===== src/rtl/layer0_input_packer.sv =====
// Layer-0 input packer: quantizes a stream of signed features and packs NUM_FEAT of them into one registered vector.
// Optional feature: define LAYER0_PACK_ROUND_EN for round-half-up quantization instead of floor.
module layer0_input_packer #(
  parameter int NUM_FEAT = 16,
  parameter int IN_W     = 16,
  parameter int Q_BITS   = 2,
  parameter int SHIFT    = 8
) (
  input  logic                         clk,
  input  logic                         rst_n,
  input  logic                         s_valid,
  output logic                         s_ready,
  input  logic [IN_W-1:0]              s_data,
  input  logic                         s_last,
  output logic                         m_valid,
  input  logic                         m_ready,
  output logic [NUM_FEAT*Q_BITS-1:0]   m_data,
  output logic                         err_len
);

  localparam int IDX_W = $clog2(NUM_FEAT);
  localparam int ASM_W = (NUM_FEAT - 1) * Q_BITS;
  localparam logic [IDX_W-1:0] LAST_IDX = IDX_W'(NUM_FEAT - 1);
  localparam int QMAX = (1 << (Q_BITS - 1)) - 1;
  localparam int QMIN = -(1 << (Q_BITS - 1));
  localparam logic signed [IN_W:0] QMAX_W = (IN_W + 1)'(QMAX);
  localparam logic signed [IN_W:0] QMIN_W = (IN_W + 1)'(QMIN);

  logic [IDX_W-1:0]        idx;
  logic [ASM_W-1:0]        asm_q;
  logic signed [IN_W:0]    pre_shift;
  logic signed [IN_W:0]    shifted;
  logic [Q_BITS-1:0]       q;
  logic                    in_last;
  logic                    accept;

  // One extra bit of headroom keeps the rounding add from wrapping at the top of the range.
`ifdef LAYER0_PACK_ROUND_EN
  localparam logic signed [IN_W:0] HALF_LSB = (IN_W + 1)'(1 << (SHIFT - 1));
  assign pre_shift = $signed({s_data[IN_W-1], s_data}) + HALF_LSB;
`else
  assign pre_shift = $signed({s_data[IN_W-1], s_data});
`endif

  assign shifted = pre_shift >>> SHIFT;

  always_comb begin
    q = shifted[Q_BITS-1:0];
    if (shifted > QMAX_W) begin
      q = QMAX_W[Q_BITS-1:0];
    end else if (shifted < QMIN_W) begin
      q = QMIN_W[Q_BITS-1:0];
    end
  end

  assign in_last = (idx == LAST_IDX);
  assign accept  = s_valid && s_ready;

  // Only the final slot can stall: it needs the output register free or being drained.
  always_comb begin
    s_ready = 1'b0;
    if (rst_n) begin
      s_ready = in_last ? (!m_valid || m_ready) : 1'b1;
    end
  end

  always_ff @(posedge clk) begin
    if (!rst_n) begin
      idx     <= '0;
      asm_q   <= '0;
      m_valid <= 1'b0;
      m_data  <= '0;
      err_len <= 1'b0;
    end else begin
      err_len <= 1'b0;
      if (m_valid && m_ready) begin
        m_valid <= 1'b0;
      end
      if (accept) begin
        if (in_last) begin
          m_data  <= {q, asm_q};
          m_valid <= 1'b1;
          idx     <= '0;
          err_len <= !s_last;
        end else if (s_last) begin
          // Short sample: drop the partial assembly and resynchronize on the next beat.
          idx     <= '0;
          err_len <= 1'b1;
        end else begin
          asm_q[idx*Q_BITS +: Q_BITS] <= q;
          idx <= idx + 1'b1;
        end
      end
    end
  end

endmodule


===== config.mk =====
export PLATFORM = ihp-sg13g2
export DESIGN_NAME = layer0_input_packer
export DESIGN_NICKNAME = d
export VERILOG_FILES = /design/src/rtl/layer0_input_packer.sv
export SDC_FILE = /design/constraint.sdc
export NUM_CORES = 1
export LEC_CHECK = 0
export BUFFER_PORTS_ARGS = -buffer_cell sg13g2_buf_2
export CAP_MARGIN = 20
export CORE_UTILIZATION = 40
export CTS_BUF_LIST = sg13g2_buf_4
export DETAILED_ROUTE_END_ITERATION = 16
export GPL_TIMING_DRIVEN = 1
export PLACE_DENSITY_LB_ADDON = 0.05
export RECOVER_POWER = 25
export SLEW_MARGIN = 20
export SYNTH_ARGS = -nofsm -noshare
export SYNTH_HDL_FRONTEND = slang
export SYNTH_SLANG_ARGS = --single-unit

===== constraint.sdc =====
create_clock -name clk -period 1.4 [get_ports clk]
set_input_delay 0.28 -clock clk [delete_from_list [all_inputs] [get_ports clk]]
set_output_delay 0.28 -clock clk [all_outputs]
set_load 0.005 [all_outputs]

==> metrics, run 1 <==
core box area=14100 um^2; Iter 0 DRT Violations=105; synthesis-to-finish area growth=22.2%; later-pin clock latency in the skew report=0.29 ns; total global routing overflow=0; Via Count=2314; CTS tree=done; vias in the first global route=2456; reg2reg path depth=7; Critical Path Start Type=register; Post-Syn Instances=278; unrepaired setup endpoints after global routing=false; final hold violations=0; CP most frequent cell=buf_2; status=finished with violations; Peak supply drop=0.00459 V; gr usage total=0.0567; fin nets=466; DRT Pass-1 Iters=4; Post-Syn Area=5840 um^2; worst path cell trace=nand4_1 > buf_2 > nor2_2 > nor2b_1 > buf_2; fin crit share=0.925; site row count=31; Lkg Pwr=461 nW; Hold WS=0.225 ns; Worst Setup End Kind=output port; final setup vio count=0; Clock Skew=0.00659 ns; crit-path max FO=4; Antenna Diode Count=0; detailed-route vias per instance=5.09; MaxCap Viol Count=0; Post-Syn Area per Cell=21.0 um^2; slowest cell on the critical path=dfrbpq_1; Tap Count=0; Die ar.=24300 um^2; min Tclk post-route=1.30 ns; port bufs=47; Bufs on Longest Clock Path=2; pwr dens=517 nW/um^2; root buf cell=buf_4; routed wire length=9450 um; Synth Register Bits=68; pins over their fanout limit=1; wire per inst=20.8 um; total CTS buffers=17; largest area contributor in the netlist=dfrbpq_1; failing checks=fanout limit; FMAX=772 MHz; die width=156 um; Worst R2R End=m_data[9]$_SDFFE_PN0P_; synth top area cells=dfrbpq_1, mux2_1, and2_1, o21ai_1, a21oi_1; Top delay family on crit path=simple AND/OR/NAND/NOR gates; routability cong.=0.476; post-route ant nets=0; first-pass GRT wire length=15200 um; Initial Utilization=0.414; Hold Path Origin=rst_n; Buf/Inv on CP=2; RR Startpoint=idx[1]$_SDFFE_PN0P_; pin count of the biggest net entering global routing=17; Die H=156 um; critical path arrival=1.02 ns; Hold WC Path Type=in2reg; Distinct cells, synth=29; CTS sink cnt=68; FILL cells=839; worst-margin pin slew=0.281 ns; Hold Crit Depth=3; CP required=1.12 ns; Tot Pwr=3.69 mW; layout cell share with drive strength beyond 1=0.114; Cells after DPL=424; hold_buf cts=0; critical path type=reg2out; r2r setup slk=0.14 ns; most frequent cells in the layout=tiehi, buf_1, dfrbpq_1, mux2_1, and2_1; IO Count=56; Hold EP=err_len$_SDFF_PN0_; Slew headroom=0.888; Cell Count, Final, Fillers Out=455; DRC viols=0; Detailed Place HPWL=7150 um; count of pins over their slew limit=0; sequential fraction of the synthesis area=0.570; Synth top area share=0.570; Worst-path clk slew=0.04 ns; critical path's largest stage delay=0.21 ns; synthesis warning total=1; H-Tree Depth=4; initial antenna violation count=0
[how the worst max path moves through the flow]
| stage | start | to | slack [ns] | depth (start not counted) |
|---|---|---|---|---|
| final | idx[1]$_SDFFE_PN0P_ | s_ready | 0.10 | 5 |
| after global routing | idx[1]$_SDFFE_PN0P_ | s_ready | 0.01 | 5 |
| after CTS | idx[2]$_SDFFE_PN0P_ | s_ready | 0.01 | 5 |
| after detailed placement | s_valid | asm_q[9]$_SDFFE_PN0P_ | 0.06 | 7 |
| after global placement | rst_n | asm_q[25]$_SDFFE_PN0P_ | -0.004 | 7 |
| after floorplan | rst_n | asm_q[27]$_SDFFE_PN0P_ | 0.20 | 7 |
[power breakdown]
| part | switching [mW] | internal [mW] |
|---|---|---|
| clock | 0.482 | 0.467 |
| sequential | 0.00223 | 2.63 |
| combinational | 0.0733 | 0.0348 |
[flip-flops by register name, indices dropped and copies added, names as in the netlist]
name and flops:
idx 4, m_data 32, asm_q 30, m_valid 1
err_len 1
[final cells by class]
| class | instances | area, um^2 | share of cell area |
|---|---|---|---|
| sequential | 68 | 3330 | 0.467 |
| clock buffer | 17 | 247 | 0.0346 |
| multi-input combinational | 184 | 2150 | 0.301 |
| timing repair buffer | 100 | 818 | 0.115 |
| clock inverter | 12 | 65.3 | 0.00915 |
| tie | 68 | 494 | 0.0691 |
| inverter | 6 | 32.7 | 0.00458 |
[logic make-up after synthesis]
group / synth area share
and+or+nand+nor: 0.151
DFF: 0.570
muxes: 0.146
AOI/OAI and AO/OA: 0.0680
buffers and inverters: 0.0615
xor gates and xnor gates: 0.00248
other: 0.00124
[synthesized netlist by cell type (all sizes together)]
| cell | count |
|---|---|
| a21o | 1 |
| a21oi | 18 |
| a221oi | 2 |
| a22oi | 1 |
| and2 | 47 |
| and3 | 1 |
| buf | 19 |
| dfrbpq | 68 |
| inv | 6 |
| mux2 | 47 |
| nand2 | 4 |
| nand2b | 4 |
| nand3 | 2 |
| nand3b | 1 |
| nand4 | 2 |
| nor2 | 4 |
| nor2b | 7 |
| nor3 | 9 |
| nor4 | 11 |
| o21ai | 20 |
| or2 | 1 |
| or3 | 1 |
| tiehi | 1 |
| xnor2 | 1 |
[routing by layer]
layer,GRT usage,vias up,wire length [um]
Metal4,0,0,57
Metal1,-,1304,-
Metal3,0.0918,16,4220
Metal2,0.140,994,5180
Metal5,0,-,0
[worst register-to-register path, stage delays in order (launching register included)]
cell and delay (ns):
dfrbpq_1 0.21, nand4_1 0.17, buf_1 0.11, nor3_2 0.11, buf_2 0.19, buf_8 0.13, mux2_1 0.16, and2_1 0.07
[per-stage QoR]
stage | area [um^2] | util | worst slack, ns | setup TNS, ns
global placement | 6850 | 0.485 | -0.00432 | -0.00432
finish | 7140 | 0.506 | 0.105 | 0
global route | 7140 | 0.506 | 0.00985 | 0
floorplan | 6330 | - | 0.199 | 0
CTS | 7170 | 0.508 | 0.0140 | 0
detailed placement | 6850 | 0.485 | 0.0581 | 0
[what timing repair did]
action                                  4_1_cts  5_1_grt
pin swaps                                     1        0
resized for setup                             0        3
endpoints found under the setup margin        1        1
setup buffers                                 1        1
(Power assumes the default switching activity.)
==> run 2: changes to the inputs <==
- clock period: 1.4 -> 1.2 ns (I/O delays scaled with it)
==> metrics, run 2 (synthesized netlist as in run 1, its figures left out) <==
slowest cell on the critical path=dfrbpq_2; Antenna Diode Count=0; Placement Cell Area=6960 um^2; fin nets=490; CTS tree=done; IO Count=56; pwr dens=574 nW/um^2; Worst Setup End Kind=register; crit-path max FO=6; worst-margin pin slew=0.192 ns; Setup WS pre-CTS=-0.0580 ns; critical path's largest stage delay=0.20 ns; Initial Utilization=0.414; count of pins over their slew limit=0; final hold violations=0; CP most frequent cell=buf_2; Hold WC Path Type=in2reg; Slew headroom=0.924; port bufs=47; routability cong.=0.481; pin count of the biggest net entering global routing=17; Critical Path Start Type=register; Clock Skew=0.00708 ns; routed wire length=9740 um; fin area=7490 um^2; fin crit share=1.00; synthesis-to-finish area growth=28.2%; commonest non-fill, non-tap cell in the layout=tiehi; Via Count=2387; unrepaired setup endpoints after global routing=true; r2r setup slk=-0.005 ns; pins over their fanout limit=1; site row count=31; critical path type=reg2reg; gr usage total=0.0575; Die ar.=24300 um^2; FILL cells=808; post-route setup slack=-0.00458 ns; Hold WS=0.213 ns; Iter 0 DRT Violations=99; failing checks=fanout limit, setup timing; Peak supply drop=0.0109 V; Largest regs=m_data x32, asm_q x30, idx x4; worst path cell trace=nand4_1 > buf_2 > nor3_2 > buf_8 > buf_2 > mux2_1 > and2_1; layout cell share with drive strength beyond 1=0.184; Detailed Place HPWL=7280 um; Die H=156 um; die width=156 um; total global routing overflow=0; critical path arrival=1.37 ns; FMAX=830 MHz; Tot Pwr=4.30 mW; Lkg Pwr=449 nW; first-pass GRT wire length=15800 um; vias in the first global route=2579; root buf cell=buf_4; core box area=14100 um^2; total CTS buffers=17; MaxCap Viol Count=0; Worst-path clk slew=0.05 ns; max FFs per register=32; hold_buf cts=0; final setup vio count=4; post-route ant nets=0; wire per inst=20.3 um; Tap Count=0; CTS sink cnt=68; CP required=1.37 ns; DRT Pass-1 Iters=4; most frequent cells in the layout=tiehi, dfrbpq_1, buf_1, buf_2; Bufs on Longest Clock Path=2; H-Tree Depth=4; initial antenna violation count=0; min Tclk post-route=1.20 ns; detailed-route vias per instance=4.98; later-pin clock latency in the skew report=0.28 ns; DRC viols=0; status=finished with violations; Biggest register=m_data
-- run 2: power breakdown --
group / switching [mW] / total, mW / internal (mW)
sequential: 0.00227 / 3.07 / 3.07
clock: 0.552 / 1.10 / 0.545
combinational: 0.0887 / 0.131 / 0.0423
-- run 2: layer usage --
layer / vias to the layer above / wire length (um) / global-route usage
Metal2: 1028 / 5410 / 0.137
Metal5: - / 0 / 0
Metal4: 0 / 67 / 0
Metal1: 1347 / - / -
Metal3: 12 / 4260 / 0.0973
-- run 2: final timing paths --
path / startpoint / endpoint / cells past startpoint
setup / recovery: idx[3]$_SDFFE_PN0P_ / m_data[1]$_SDFFE_PN0P_ / 7
hold / removal: s_last / idx[3]$_SDFFE_PN0P_ / 4
setup reg to reg: idx[3]$_SDFFE_PN0P_ / m_data[1]$_SDFFE_PN0P_ / 7
hold reg to reg: m_data[30]$_SDFFE_PN0P_ / m_data[30]$_SDFFE_PN0P_ / 2
-- run 2: cell type report --
cell class	count	area, um^2	share of cell area
tie	68	494	0.0659
clock inverter	12	65.3	0.00872
multi-input combinational	184	2210	0.295
clock buffer	17	247	0.0329
timing repair buffer	124	1110	0.148
sequential	68	3340	0.445
inverter	6	32.7	0.00436
-- run 2: worst max-delay path: cells and delay by family (launching register included) --
kind | cells | cell delay, ns
DFF | 1 | 0.20
muxes | 1 | 0.16
buffers and inverters | 3 | 0.33
and+or+nand+nor | 3 | 0.41
-- run 2: stage by stage --
| stage | std cells | setup TNS, ns | utilization |
|---|---|---|---|
| floorplan | 345 | 0 | - |
| detailed placement | 436 | -0.643 | 0.493 |
| finish | 479 | -0.00853 | 0.531 |
| CTS | 470 | 0 | 0.520 |
| global route | 479 | -2.37 | 0.531 |
| global placement | 436 | -0.543 | 0.493 |
-- run 2: what timing repair did --
| item | CTS | global route |
|---|---|---|
| pin swaps | 3 | 3 |
| setup buffers | 5 | 10 |
| setup endpoints to repair | 25 | 43 |
| resized for setup | 6 | 21 |
==> run 3: changes to the inputs <==
- ABC_AREA: unset -> 1
- SKIP_LAST_GASP: unset -> 1
==> metrics, run 3 <==
status=finished with violations; failing checks=fanout limit; gr usage total=0.0618; routability cong.=0.485; Antenna Diode Count=0; later-pin clock latency in the skew report=0.29 ns; Clock Skew=0.00364 ns; Psw=0.672 mW; synthesis-to-finish area growth=30.2%; routed wire length=10600 um; DRC viols=0; critical path arrival=0.95 ns; pwr dens=563 nW/um^2; synthesis warning total=1; Tap Count=0; fin nets=583; vias in the first global route=2877; Die H=157 um; die width=157 um; final hold violations=0; Clock power frac=0.252; Post-Syn Area per Cell=15.2 um^2; pin count of the biggest net entering global routing=17; Register Area=3340 um^2; Placement Cell Area=7040 um^2; pins over their fanout limit=1; MaxCap Viol Count=0; layout cell share with drive strength beyond 1=0.149; detailed-route vias per instance=4.95; CTS sink cnt=68; Slew headroom=0.908; Iter 0 DRT Violations=69; CTS tree=done; Synth Register Bits=68; first-pass GRT wire length=16900 um; H-Tree Depth=4; final core utilization=0.543; Critical Path Start Type=register; port bufs=47; Peak supply drop=0.00709 V; Largest regs=m_data x32, asm_q x30, idx x4; unrepaired setup endpoints after global routing=true; Detailed Place HPWL=8050 um; register share of total power=0.708; Tot Pwr=4.34 mW; synth top area cells=dfrbpq_1, nor2_1, nand2_1, a21oi_1, o21ai_1; Metal4 Routed Length=185 um; sw frac=0.155; min Tclk post-route=1.19 ns; IO Count=56; Via Count=2831; post-route ant nets=0; Initial Utilization=0.417; Biggest register=m_data; site row count=31; fin crit share=0.989; TNS Setup=0 ns; initial antenna violation count=0; Routed Metal2 length=5710 um; fin area=7720 um^2; critical path type=reg2out; most common cell in the netlist=dfrbpq_1; total global routing overflow=0; Post-synth top flop=dfrbpq_1; CP required=0.96 ns; total CTS buffers=17; Hold WC Path Type=in2reg; Gate power share=0.039; most frequent cells in the layout=tiehi, dfrbpq_1, inv_1, buf_1, nor2_1; Hold WS=0.218 ns; Bufs on Longest Clock Path=2; sequential fraction of the synthesis area=0.562; Lkg Pwr=437 nW; Worst Setup End Kind=output port; Synth top area share=0.562; Worst-path clk slew=0.04 ns; Die ar.=24600 um^2; worst-margin pin slew=0.231 ns; FMAX=843 MHz; FILL cells=840; largest area contributor in the netlist=dfrbpq_1; multi-input logic area=2120 um^2; root buf cell=buf_4; final setup vio count=0; count of pins over their slew limit=0; DRT Pass-1 Iters=4; commonest non-fill, non-tap cell in the layout=tiehi; synth cell count leaders=dfrbpq_1, nor2_1, nand2_1; core box area=14200 um^2; crit-path max FO=4; Post-Syn Area=5930 um^2; max FFs per register=32; Metal3 WL=4640 um; Post-Syn Instances=389; wire per inst=18.5 um; Distinct cells, synth=24; Cell Int Power=3.67 mW
## run 3: area by class of cell
class,count,area share
inverters,55,0.0404
tie cells,68,0.0639
multi-input cells,247,0.275
repair buffers,105,0.149
flip-flops and latches,68,0.432
clock inverters,12,0.00846
clock buffers,17,0.0320
## run 3: path summary, 6_finish.rpt
check	to	slack, ns	from	cells after the start
worst max register to register	m_data[23]$_SDFFE_PN0P_	0.04	idx[1]$_SDFFE_PN0P_	8
worst max-delay path	s_ready	0.01	idx[1]$_SDFFE_PN0P_	6
worst min register to register	m_data[5]$_SDFFE_PN0P_	0.29	m_data[5]$_SDFFE_PN0P_	2
worst min-delay path	m_valid$_SDFF_PN0_	0.22	m_ready	4
## run 3: what timing repair did
action,in CTS,in global routing
setup buffers,5,8
resized for setup,4,33
endpoints found under the setup margin,14,49
pin swaps,4,11
hold buffers,0,0
## run 3: power groups by stage
stage / registers [mW] / logic [mW] / clock network, mW
final: 3.08 / 0.171 / 1.10
after global placement: 3.11 / 0.160 / 0
after detailed placement: 3.11 / 0.162 / 0
after floorplan: 3.11 / 0.102 / 0
after CTS: 3.08 / 0.165 / 1.14
after global routing: 3.07 / 0.196 / 1.25
## run 3: cells by family (layout without fill, tap and decap cells)
family	after synthesis	after routing	share of synthesized area
other cells	1	68	0.00122
simple gates	164	164	0.225
compound gates	83	83	0.127
buf+inv	73	189	0.0848
flops	68	68	0.562
## run 3: per-stage QoR
| stage | worst slack, ns | cells |
|---|---|---|
| detailed placement | -0.0241 | 531 |
| floorplan | 0.177 | 456 |
| CTS | 0.00108 | 565 |
| global route | -0.0883 | 572 |
| finish | 0.0135 | 572 |
| global placement | -0.0160 | 531 |
## run 3: worst max-delay path, stage by stage, from the launching register on
cell	delay (ns)
dfrbpq_2	0.21
nand2_2	0.08
nor2_2	0.09
nand2_2	0.07
nor2_2	0.07
nor2_1	0.05
buf_2	0.08
## run 3: per-layer routing
metal,vias to the layer above,share of wire,track usage
Metal5,-,0.0020,0
Metal4,2,0.018,0.00130
Metal3,38,0.44,0.0989
Metal2,1202,0.54,0.153
Metal1,1589,-,-
